[src/rtl/char_buffer_wr_ctrl.sv]
// Write-side controller for the text character buffer: arbitrates host
// character writes against a full-screen clear sweep onto one write port.
module char_buffer_wr_ctrl #(
  parameter int unsigned COLS   = 80,
  parameter int unsigned ROWS   = 30,
  parameter int unsigned COL_W  = 7,
  parameter int unsigned ROW_W  = 5,
  parameter int unsigned DATA_W = 7
) (
  input  logic              clk_i,
  input  logic              rst_i,
  input  logic              hw_valid_i,
  output logic              hw_ready_o,
  input  logic [COL_W-1:0]  hw_col_i,
  input  logic [ROW_W-1:0]  hw_row_i,
  input  logic [DATA_W-1:0] hw_data_i,
  input  logic              clr_req_i,
  input  logic [DATA_W-1:0] clr_char_i,
  output logic              wr_en_o,
  output logic [COL_W-1:0]  col_w_o,
  output logic [ROW_W-1:0]  row_w_o,
  output logic [DATA_W-1:0] din_o,
  output logic              busy_o,
  output logic              clr_done_o,
  output logic              addr_err_o
);

  localparam logic [COL_W:0]   COLS_L   = (COL_W+1)'(COLS);
  localparam logic [ROW_W:0]   ROWS_L   = (ROW_W+1)'(ROWS);
  localparam logic [COL_W-1:0] LAST_COL = COL_W'(COLS - 1);
  localparam logic [ROW_W-1:0] LAST_ROW = ROW_W'(ROWS - 1);

  typedef enum logic [0:0] {S_IDLE = 1'b0, S_CLEAR = 1'b1} state_t;

  state_t              state_q, state_d;
  logic [COL_W-1:0]    col_q, col_d;
  logic [ROW_W-1:0]    row_q, row_d;
  logic [DATA_W-1:0]   fill_q, fill_d;
  logic                wr_en_d, clr_done_d, addr_err_d;
  logic [COL_W-1:0]    col_w_d;
  logic [ROW_W-1:0]    row_w_d;
  logic [DATA_W-1:0]   din_d;
  logic                host_fire_c;
  logic                host_in_range_c;
  logic                last_cell_c;

  // Clear request wins the cycle it arrives, so the host stalls instead of being lost
  assign hw_ready_o      = (state_q == S_IDLE) && !clr_req_i;
  assign busy_o          = (state_q == S_CLEAR);
  assign host_fire_c     = hw_valid_i && hw_ready_o;
  assign host_in_range_c = ({1'b0, hw_col_i} < COLS_L) && ({1'b0, hw_row_i} < ROWS_L);
  assign last_cell_c     = (col_q == LAST_COL) && (row_q == LAST_ROW);

  // State register
  always_ff @(posedge clk_i) begin
    if (rst_i) state_q <= S_IDLE;
    else       state_q <= state_d;
  end

  // Next-state logic
  always_comb begin
    state_d = state_q;
    case (state_q)
      S_IDLE:  if (clr_req_i)   state_d = S_CLEAR;
      S_CLEAR: if (last_cell_c) state_d = S_IDLE;
      default: state_d = S_IDLE;
    endcase
  end

  // Output / sweep-counter logic; write-port fields hold when no write issues
  always_comb begin
    col_d      = col_q;
    row_d      = row_q;
    fill_d     = fill_q;
    wr_en_d    = 1'b0;
    col_w_d    = col_w_o;
    row_w_d    = row_w_o;
    din_d      = din_o;
    clr_done_d = 1'b0;
    addr_err_d = 1'b0;
    case (state_q)
      S_IDLE: begin
        if (clr_req_i) begin
          fill_d = clr_char_i;
          col_d  = '0;
          row_d  = '0;
        end else if (host_fire_c) begin
          if (host_in_range_c) begin
            wr_en_d = 1'b1;
            col_w_d = hw_col_i;
            row_w_d = hw_row_i;
            din_d   = hw_data_i;
          end else begin
            addr_err_d = 1'b1;
          end
        end
      end
      S_CLEAR: begin
        wr_en_d    = 1'b1;
        col_w_d    = col_q;
        row_w_d    = row_q;
        din_d      = fill_q;
        clr_done_d = last_cell_c;
        if (last_cell_c) begin
          col_d = '0;
          row_d = '0;
        end else if (col_q == LAST_COL) begin
          col_d = '0;
          row_d = row_q + ROW_W'(1);
        end else begin
          col_d = col_q + COL_W'(1);
        end
      end
      default: ;
    endcase
  end

  // Registered datapath and outputs
  always_ff @(posedge clk_i) begin
    if (rst_i) begin
      col_q      <= '0;
      row_q      <= '0;
      fill_q     <= '0;
      wr_en_o    <= 1'b0;
      col_w_o    <= '0;
      row_w_o    <= '0;
      din_o      <= '0;
      clr_done_o <= 1'b0;
      addr_err_o <= 1'b0;
    end else begin
      col_q      <= col_d;
      row_q      <= row_d;
      fill_q     <= fill_d;
      wr_en_o    <= wr_en_d;
      col_w_o    <= col_w_d;
      row_w_o    <= row_w_d;
      din_o      <= din_d;
      clr_done_o <= clr_done_d;
      addr_err_o <= addr_err_d;
    end
  end

endmodule

[config.mk]
export PLATFORM = asap7
export DESIGN_NAME = char_buffer_wr_ctrl
export DESIGN_NICKNAME = d
export VERILOG_FILES = /design/src/rtl/char_buffer_wr_ctrl.sv
export SDC_FILE = /design/constraint.sdc
export NUM_CORES = 1
export LEC_CHECK = 0
export BUFFER_PORTS_ARGS = -buffer_cell BUFx2_ASAP7_75t_R
export CORE_ASPECT_RATIO = 1.25
export CORE_MARGIN = 1
export CORE_UTILIZATION = 50
export CORNER = TC
export CTS_CLUSTER_SIZE = 40
export DETAILED_ROUTE_END_ITERATION = 16
export PLACE_DENSITY_LB_ADDON = 0.1
export SLEW_MARGIN = 25
export SYNTH_ARGS = -nofsm -noshare
export SYNTH_HDL_FRONTEND = slang
export SYNTH_SLANG_ARGS = --single-unit
[constraint.sdc]
# times in ps, capacitances in fF
create_clock -name clk_i -period 750 [get_ports clk_i]
set_clock_uncertainty 5 [all_clocks]
set_input_delay 112.5 -clock clk_i [delete_from_list [all_inputs] [get_ports clk_i]]
set_output_delay 112.5 -clock clk_i [all_outputs]
set_load 2 [all_outputs]
======== Word level (Yosys, flattened, before mapping) ========
Cells that the tools add are included.
operators by class
  order comparisons ....................... 2
  mux-type cells .......................... 28
  reduce and logical (&&, ||, !) cells .... 10
  bitwise logic cells ..................... 2
  equal/unequal tests ..................... 7
  add/sub/neg operators ................... 2
operators with widths
  cell                                                             count
  7-bit two-way mux                                                9
  7-bit case mux with 2 select lines                               3
  5-bit two-way mux                                                6
  5-bit case mux with 2 select lines                               2
  2-bit != test, second input constant                             4
  7-bit by 1-bit adder with 7-bit output, second input constant    1
  7-bit equality test, second input constant                       1
  7-bit less-than comparator, second input constant                1
  1-bit two-way mux                                                6
  5-bit by 1-bit adder with 5-bit output, second input constant    1
  5-bit equality test, second input constant                       1
  5-bit less-than comparator, second input constant                1
  1-bit logical AND                                                4
  1-bit case mux with 2 select lines                               2
  2-bit AND reduction                                              2
  4-bit OR reduction                                               1
  3-bit by 1-bit != test with 1-bit output, second input constant  1
  3-bit AND reduction                                              1
  1-bit NOT                                                        2
  2-bit OR reduction                                               1
  1-bit logical NOT                                                1
storage, ports and cells
  input port bits ......................... 30
  output and inout bits ................... 24
  flip-flop bits (word level) ............. 42

======== Depth between registers and ports, before layout ========
Gate-level depths: netlist (run 1).
  depth after elaboration ................. 6
  mapped depth ............................ 7

======== Least setup slack after synthesis (run 1) ========
No wires, ideal clock.
  path type ............................... input port to output port
  start point ............................. in clr_req_i
  end point ............................... out hw_ready_o
  arrival time ............................ 202.5 ps
  buffers on the path ..................... 1
  path slack .............................. 430.0 ps
  stages on the path ...................... 3
  path through ............................ BUFx2 -> INVx1 -> AND2x2
on the way
  cells in the longest elaborated chain, start to end .. 2
RTL lines
  item                line  text
  start: declaration  17    input logic clr_req_i,
  1-bit logical NOT   48    assign hw_ready_o = (state_q == S_IDLE) && !clr_req_i;
  1-bit logical AND   48
  end: declaration    13    output logic hw_ready_o,
No other way between the ends.

======== Worst setup path after layout (run 1) ========
  start point ............................. reg state_q (netlist: busy_o)
  end point ............................... reg din_o[1]
on the way
  cells in the longest elaborated chain, start to end .. 5
RTL lines
  item                                  line  text
  start: declaration                    35    state_t state_q, state_d;
  start signal: assignment              57    else state_q <= state_d;
  1-bit NOT (no source line)            -
  1-bit logical AND                     48
  1-bit logical AND                     50    assign host_fire_c = hw_valid_i && hw_ready_o;
  2-bit != test (no source line)        -
  3-bit AND reduction (no source line)  -
  end signal: assignment                137   din_o <= din_d;
  end: declaration                      22    output logic [DATA_W-1:0] din_o,
Parallel ways exist; a longest one is shown, timed or not.
A chain may end at the register's enable or synchronous reset.

==> results.ini, run 1 <==
[clock_tree]
clkTransAtPathRegs_ps = 41
worstSkewPairLatency_ps = 55
h-tree-depth = 2
clock_sinks = 42
tritoncts = done
clockRootBuffer = BUFx2
ctsLongestPathBuffers = 2
ctsResizeCount = 0
postCtsHoldBufs = 0
cts_buffers = 5
postCtsSetupRepairBufs = 0

[power_and_ir_drop]
static-leakage-power_nw = 31.9
vdd_ir_drop_max_mv = 1.00
power_density_mw_per_mm2 = 4020

[synth]
ys_types = 29
avgSynthCellArea_um2 = 0.125
ys_seq_area_frac = 0.402
postSynthCellCount = 243
ys_seq_elements = 42
syn-num-nets = 273
yosys_warnings = 1
synth_area_um2 = 30.5

[floorplanning]
start_util = 0.510
rows = 32
dieArea_um2 = 96.3
die_height_um = 10.7
die_w_um = 8.98
core_area_um2 = 59.7
io-pin-count = 54

[routing]
drc = 0
first_pass_iters = 3
postRouteAntennaNets = 0
m2Wirelength_um = 211
drt_iter0_drc = 74
via_count = 2257
m4_length_um = 61
viasPerCell = 6.36
wl_per_cell_um = 1.65
wl_um = 584
wl_m3_um = 280

[layout]
final_common_cell = BUFx2
fillCellCount = 348
drive_gt1_frac = 0.388
area_delta_synth_final_pct = 19.7
multi_input_area_um2 = 14.8
final_cell_mix = 58 x BUFx2, 48 x INVx1, 41 x DFFHQNx1
nets = 320
regArea_um2 = 12.3
antenna_cells = 0

[worst_setup_path]
startpoint_type = register
worstPathArrival_ps = 537
worstSetupEndpointType = register
crit_type = register to register
timing.rr.end = din_o[1]
cp_data_required_time_ps = 788
r2r-start = busy_o
crit_fanout = 48
r2r_slack_ps = 251
r2r_cells = 7

[grt]
top_usage_layer = M2
grt_pass1_wl_um = 933
grtUsageTotal = 0.0761
grt_use_m4 = 0.0316
grt_use_m2 = 0.158
overflow = 0
grt_start_max_net_pins = 49
grtUsagem3 = 0.156
grt_pass1_vias = 2090

[sta]
finalHoldViolCount = 0
finalSetupTns_ps = 0
maxSlewViolCount = 0
fin_crit_sh = 0.665
period_needed_ps = 499
setup_violations = 0
fmax_mhz = 2010
worst_slew_pin_slew_ps = 204
rsz0062_at_grt = false
hold_slack_ps = 61.9
relSlewSlack = 0.361

[flow_run]
drv_cap = 0

[place]
port_buffers = 53
dpl.hpwl_um = 437
gp_congestion = 0.505

[worst_hold_path]
hp-class = register to register
worstHoldEndpoint = row_q[3]
hp-start = row_q[3]
hold_depth = 2

[status]
run_status = finished, final reports clean

[stage by stage]
| step | util | setup slack (ps) | instance area, um2 | power (W) | instances |
|---|---|---|---|---|---|
| 2_1_floorplan | - | 430 | 30.5 | 0.0000928 | 243 |
| 3_3_place_gp | 0.584 | 255 | 34.9 | 0.0000985 | 344 |
| 3_5_place_dp | 0.592 | 267 | 35.3 | 0.0000991 | 347 |
| 4_1_cts | 0.610 | 264 | 36.5 | 0.000147 | 355 |
| 5_1_grt | 0.610 | 241 | 36.5 | 0.000150 | 355 |
| 6_report | 0.610 | 251 | 36.5 | 0.000147 | 355 |
[routing by layer]
layer  vias to the layer above  part of all wire
M1                         935                 -
M2                        1174              0.36
M3                         117              0.48
M4                          31              0.10
M5                           0             0.051
M6                           0                 0
M7                           -                 0
[logic make-up (layout without fill, tap and decap cells)]
family	Yosys count	count (layout)	synth area share
simple gates	66	66	0.199
compound gates	69	69	0.277
buf+inv	64	112	0.112
xor+xnor	2	2	0.0105
flops	42	42	0.402
[how the worst max path moves through the flow]
stage,to,from,slack (ps),cells past startpoint
2_1_floorplan,hw_ready_o,clr_req_i,430,3
3_3_place_gp,col_w_o[4],busy_o,255,4
3_5_place_dp,din_o[2],busy_o,267,7
4_1_cts,din_o[2],busy_o,264,7
5_1_grt,din_o[1],busy_o,241,7
6_report,din_o[1],busy_o,251,7
[Yosys cell counts (all sizes together)]
cell    count  area share
AND3       16       0.046
AND2        2      0.0057
DFFHQN     42        0.40
AND4        9       0.030
OR5         2      0.0077
OA21       15       0.050
XNOR2       2       0.011
AO221       8       0.038
AO33        1      0.0048
OR2         7       0.021
NAND2      12       0.034
AOI21       3       0.011
BUF        16       0.043
AO32        2      0.0077
OR4         3       0.011
NOR2        8       0.023
AOI221      1      0.0067
AO21        5       0.014
OA211      19       0.073
INV        48       0.069
OAI21       4       0.015
OR3         7       0.020
OAI22      10       0.048
OA31        1      0.0072
[final cells by class]
| class | count | share of cell area |
|---|---|---|
| repair buffers | 56 | 0.118 |
| clock buffers | 8 | 0.0308 |
| well taps | 64 | 0.0512 |
| multi-input cells | 137 | 0.406 |
| inverters | 48 | 0.0576 |
| flip-flops and latches | 42 | 0.336 |
[sequential cells by signal (all words and copies together) (netlist names)]
name	flops
col_w_o	7
fill_q	7
addr_err_o	1
wr_en_o	1
busy_o	1
row_q	5
col_q	7
din_o	7
row_w_o	5
clr_done_o	1
[worst max-delay path, cell delays in order, from the launching register on]
cell and delay [ps]:
DFFHQNx2 139, INVx1 101, OR5x1 94, BUFx6f 37
BUFx6f 23, BUFx6f 22, OAI22x1 15, OA21x2 29
[report_power, final]
group	switching [W]	internal, W	total (W)
clock network	0.0000226	0.0000280	0.0000506
registers	0.00000348	0.0000698	0.0000733
logic	0.0000112	0.0000115	0.0000227
No activity file was read; power rests on OpenSTA's default activity.
==> run 2, diff against run 1 <==
clock period = 515 ps   (was 750 ps; I/O delays follow)
==> results.ini, run 2 (synthesis results as in run 1) <==
[status]
run_status = finished, final reports clean  ; unchanged

[clock_tree]
clkTransAtPathRegs_ps = 38  ; was 41 ps
postCtsSetupRepairBufs = 0  ; unchanged
clockRootBuffer = BUFx2  ; unchanged
ctsResizeCount = 0  ; unchanged
ctsLongestPathBuffers = 2  ; unchanged
tritoncts = done  ; unchanged
cts_buffers = 5  ; unchanged
worstSkewPairLatency_ps = 54  ; was 55 ps
clock_sinks = 42  ; unchanged
postCtsHoldBufs = 0  ; unchanged
h-tree-depth = 2  ; unchanged

[floorplanning]
start_util = 0.510  ; unchanged
die_height_um = 10.7  ; unchanged
core_area_um2 = 59.7  ; unchanged
dieArea_um2 = 96.3  ; unchanged
rows = 32  ; unchanged
io-pin-count = 54  ; unchanged
die_w_um = 8.98  ; unchanged

[place]
port_buffers = 53  ; unchanged
dpl.hpwl_um = 458  ; was 437 um
gp_congestion = 0.520  ; was 0.505

[worst_setup_path]
timing.rr.end = row_w_o[1]  ; was din_o[1]
worstPathArrival_ps = 252  ; was 537 ps
setup.worst_path.start = busy_o  ; unchanged
r2r-start = busy_o  ; unchanged
r2r_slack_ps = 217  ; was 251 ps
r2r_cells = 5  ; was 7
crit_fanout = 47  ; was 48
crit_type = register to output port  ; was register to register
cp_data_required_time_ps = 433  ; was 788 ps
worstSetupEndpointType = output port  ; was register
startpoint_type = register  ; unchanged

[sta]
worst_slew_pin_slew_ps = 136  ; was 204 ps
relSlewSlack = 0.575  ; was 0.361
fmax_mhz = 2990
maxSlewViolCount = 0  ; unchanged
setup_violations = 0  ; unchanged
fin_crit_sh = 0.648
period_needed_ps = 334
hold_slack_ps = 39.9  ; was 61.9 ps
finalSetupTns_ps = 0  ; unchanged
rsz0062_at_grt = false  ; unchanged
finalHoldViolCount = 0  ; unchanged

[routing]
drc = 0  ; unchanged
drt_iter0_drc = 78  ; was 74
m2Wirelength_um = 223  ; was 211 um
wl_m3_um = 310  ; was 280 um
viasPerCell = 6.50  ; was 6.36
postRouteAntennaNets = 0  ; unchanged
wl_per_cell_um = 1.71  ; was 1.65 um
first_pass_iters = 4  ; was 3
via_count = 2319  ; was 2257
m4_length_um = 49  ; was 61 um
wl_um = 610  ; was 584 um

[layout]
final_cell_mix = 59 x BUFx2, 48 x INVx1, 41 x DFFHQNx1  ; was 58 x BUFx2, 48 x INVx1, 41 x DFFHQNx1
nets = 322  ; was 320
regArea_um2 = 12.3  ; unchanged
area_delta_synth_final_pct = 18.5  ; was 19.7%
final_common_cell = BUFx2  ; unchanged
antenna_cells = 0  ; unchanged
fillCellCount = 356  ; was 348
multi_input_area_um2 = 14.8  ; unchanged
drive_gt1_frac = 0.392  ; was 0.388

[grt]
overflow = 0  ; unchanged
grtUsageTotal = 0.0819  ; was 0.0761
grt_pass1_wl_um = 1010  ; was 933 um
grt_start_max_net_pins = 48  ; was 49
grt_pass1_vias = 2294  ; was 2090

[worst_hold_path]
hold_depth = 2  ; unchanged
hp-class = input pin to register  ; was register to register
worstHoldEndpoint = wr_en_o  ; was row_q[3]
hp-start = rst_i  ; was row_q[3]

[power_and_ir_drop]
vdd_ir_drop_max_mv = 1.22  ; was 1.00 mV
power_density_mw_per_mm2 = 5380  ; was 4020 mW/mm2
static-leakage-power_nw = 30.8  ; was 31.9 nW

[flow_run]
drv_cap = 0  ; unchanged

==> run 2: layout make-up <==
type / count / share of cell area
multi-input cells: 137 / 0.410
flip-flops and latches: 42 / 0.340
repair buffers: 58 / 0.119
inverters: 48 / 0.0582
well taps: 64 / 0.0517
clock buffers: 8 / 0.0210
==> run 2: layer usage <==
| metal | vias up | share of wire | track usage |
|---|---|---|---|
| M7 | - | 0 | 0 |
| M6 | 0 | 0 | 0 |
| M5 | 0 | 0.043 | 0.0240 |
| M4 | 35 | 0.080 | 0.0312 |
| M3 | 106 | 0.51 | 0.175 |
| M2 | 1239 | 0.37 | 0.167 |
| M1 | 939 | - | - |
==> run 2: how the worst max path moves through the flow <==
stage / slack (ps) / endpoint / cells after the start
global placement: 163 / row_w_o[1] / 6
CTS: 178 / hw_ready_o / 3
finish: 181 / hw_ready_o / 3
global route: 169 / hw_ready_o / 3
floorplan: 240 / col_w_o[1] / 7
detailed placement: 159 / row_w_o[1] / 6
==> run 2: power breakdown <==
part           total [W]  switching (W)  internal, W  leakage [nW]
Combinational  0.0000356      0.0000190    0.0000166          20.6
Clock          0.0000542      0.0000307    0.0000234         0.853
Sequential      0.000104     0.00000268     0.000102          9.41
==> run 2: stage by stage <==
step	utilization	worst slack, ps	cells	cell area, um2	power (W)
CTS	0.604	178	357	36.1	0.000195
detailed placement	0.592	159	349	35.3	0.000144
global placement	0.592	163	349	35.3	0.000144
global route	0.604	169	357	36.1	0.000200
finish	0.604	181	357	36.1	0.000194
floorplan	-	240	243	30.5	0.000135
==> run 2: critical path, cell delays in order, from the launching register on <==
cell      delay, ps
DFFHQNx2         66
BUFx3            57
AND2x2           46
BUFx2            22
==> run 3, diff against run 2 <==
ABC_AREA = 1   (was unset)
clock period = 340 ps   (was 515 ps; I/O delays follow)
==> results.ini, run 3 <==
[status]
run_status = finished, final reports clean  ; unchanged

[sta]
maxSlewViolCount = 0  ; unchanged
period_needed_ps = 270
setup_violations = 0  ; unchanged
worst_slew_pin_slew_ps = 116  ; was 136 ps
hold_slack_ps = 12.4  ; was 39.9 ps
fmax_mhz = 3710
rsz0062_at_grt = false  ; unchanged
finalHoldViolCount = 0  ; unchanged
relSlewSlack = 0.639  ; was 0.575
fin_crit_sh = 0.793
finalSetupTns_ps = 0  ; unchanged

[worst_setup_path]
crit_type = register to register  ; was register to output port
startpoint_type = register  ; unchanged
worstPathArrival_ps = 304  ; was 252 ps
cp_data_required_time_ps = 375  ; was 433 ps
worstSetupEndpointType = register  ; was output port
crit_fanout = 9  ; was 47
r2r_cells = 8  ; was 5

[grt]
grt_start_max_net_pins = 23  ; was 48
grt_pass1_wl_um = 971  ; was 1010 um
grtUsageTotal = 0.0730  ; was 0.0819
overflow = 0  ; unchanged
grt_pass1_vias = 2169  ; was 2294

[synth]
postSynthCellCount = 266  ; was 243
ys_seq_area_frac = 0.362  ; was 0.402
synth-simple-area-share = 0.291  ; was 0.199
netlist.area_leader.share = 0.362  ; was 0.402
ys_seq_elements = 42  ; unchanged
synth.largest_area_cell = DFFHQNx1  ; unchanged
synth_area_um2 = 33.8  ; was 30.5 um2
syn-num-nets = 296  ; was 273
synth_compound_area_frac = 0.232  ; was 0.277
yosys_warnings = 1  ; unchanged
synthXorXnorAreaFrac = 0.0190  ; was 0.0105
ys_types = 26  ; was 29
synth_fa_ha_area_frac = 0  ; unchanged
yosys-top-cells-count = 42 x DFFHQNx1, 40 x NOR2x1, 36 x NAND2x1  ; was 48 x INVx1, 42 x DFFHQNx1, 19 x OA211x2
synth_flop_cell = DFFHQNx1  ; unchanged
synth.area.top_cells = DFFHQNx1 36%, NOR2x1 10%, NAND2x1 9.3%  ; was DFFHQNx1 40%, OA211x2 7.3%, INVx1 6.9%
synth_comb_area_leader = simple AND/OR/NAND/NOR gates  ; was compound AO/OA/AOI/OAI gates
yosysMostFrequentCell = DFFHQNx1  ; was INVx1
async_flop_share = 0  ; unchanged
avgSynthCellArea_um2 = 0.127  ; was 0.125 um2

[clock_tree]
cts_buffers = 5  ; unchanged
postCtsHoldBufs = 0  ; unchanged
h-tree-depth = 2  ; unchanged
ctsResizeCount = 0  ; unchanged
worstSkewPairLatency_ps = 56  ; was 54 ps
clkTransAtPathRegs_ps = 40  ; was 38 ps
clockRootBuffer = BUFx2  ; unchanged
tritoncts = done  ; unchanged
postCtsSetupRepairBufs = 0  ; unchanged
clock_sinks = 42  ; unchanged
ctsLongestPathBuffers = 2  ; unchanged

[place]
gp_congestion = 0.512  ; was 0.520
dpl.hpwl_um = 456  ; was 458 um
place_inst = 378  ; was 349
port_buffers = 53  ; unchanged
dpl-instance-area_um2 = 38.7  ; was 35.3 um2

[layout]
area_delta_synth_final_pct = 16.0  ; was 18.5%
final_area_um2 = 39.2  ; was 36.1 um2
antenna_cells = 0  ; unchanged
final_common_cell = BUFx2  ; unchanged
fin_cells = 385  ; was 357
drive_gt1_frac = 0.339  ; was 0.392
final_cell_mix = 58 x BUFx2, 41 x DFFHQNx1, 40 x NOR2x1  ; was 59 x BUFx2, 48 x INVx1, 41 x DFFHQNx1
nets = 349  ; was 322
fillCellCount = 406  ; was 356

[routing]
m4_length_um = 47  ; was 49 um
first_pass_iters = 2  ; was 4
m2Wirelength_um = 228  ; was 223 um
drc = 0  ; unchanged
wl_m3_um = 277  ; was 310 um
via_count = 2231  ; was 2319
wl_per_cell_um = 1.51  ; was 1.71 um
viasPerCell = 5.79  ; was 6.50
drt_iter0_drc = 21  ; was 78
postRouteAntennaNets = 0  ; unchanged
wl_um = 581  ; was 610 um

[floorplanning]
die_w_um = 9.36  ; was 8.98 um
dieArea_um2 = 105  ; was 96.3 um2
io-pin-count = 54  ; unchanged
core_area_um2 = 65.0  ; was 59.7 um2
start_util = 0.521  ; was 0.510
die_height_um = 11.2  ; was 10.7 um
rows = 33  ; was 32

[power_and_ir_drop]
power_density_mw_per_mm2 = 7870  ; was 5380 mW/mm2
static-leakage-power_nw = 31.7  ; was 30.8 nW
vdd_ir_drop_max_mv = 1.83  ; was 1.22 mV
p_total_w = 0.000309  ; was 0.000194 W

[worst_hold_path]
hold_depth = 3  ; was 2
hp-class = input pin to register  ; unchanged

[flow_run]
drv_cap = 0  ; unchanged

[run 3: changes by cell type after synthesis, sizes merged, moves of 7 or more]
| cell | delta |
|---|---|
| INV | -12 |
| NOR2 | +33 |
| AND4 | -8 |
| AOI211 | +7 |
| OAI22 | -10 |
| OA211 | -8 |
| AOI21 | +20 |
| OA21 | -9 |
| AO21 | +17 |
| AO221 | -8 |
| NAND2 | +35 |
| AND3 | -14 |
[run 3: where the power goes]
part	internal, W	leakage (nW)	switching (W)	total (W)
registers	0.000158	9.43	0.00000639	0.000164
clock network	0.0000216	0.554	0.0000478	0.0000694
logic	0.0000308	21.7	0.0000448	0.0000756
[run 3: cell families (layout without fill, tap and decap cells)]
group,Yosys count,count (layout)
and+or+nand+nor,101,101
AOI/OAI and AO/OA,70,70
buffers and inverters,49,102
DFF,42,42
xor gates and xnor gates,4,4
[run 3: critical path, stage by stage, from the launching register on]
cell and delay (ps):
DFFHQNx2 89, INVx11 18, NOR2x2 20, NAND2x2 15, INVx2 9, AOI21x1 26
BUFx3 38, NAND2x1 15, AOI21x1 13
[run 3: metal layers]
metal	GRT usage	part of all wire	up-vias
M7	0	0	-
M6	0	0	0
M5	0.0282	0.048	0
M4	0.0293	0.081	34
M3	0.148	0.48	96
M2	0.150	0.39	1151
M1	-	-	950
[run 3: final timing paths]
check | startpoint | to | slack [ps]
min reg2reg | col_w_o[2] | col_w_o[2] | 64
min | hw_row_i[4] | row_w_o[4] | 12
max reg2reg | busy_o | din_o[0] | 70
max | busy_o | din_o[0] | 70
[run 3: per-stage QoR]
stage | util | setup WS, ps
final | 0.604 | 70.3
after global routing | 0.604 | 57.8
after detailed placement | 0.596 | 78.7
after global placement | 0.596 | 83.2
after CTS | 0.604 | 70.7
after floorplan | - | 76.8
[run 3: final cells by class]
cell class              instances  area (um2)  share of cell area
repair buffers                 59        4.39               0.112
clock buffers                   6       0.481              0.0123
clock inverters                 1      0.0729             0.00186
multi-input cells             175        18.3               0.467
inverters                      36        1.78              0.0453
well taps                      66        1.92              0.0491
flip-flops and latches         42        12.3               0.313
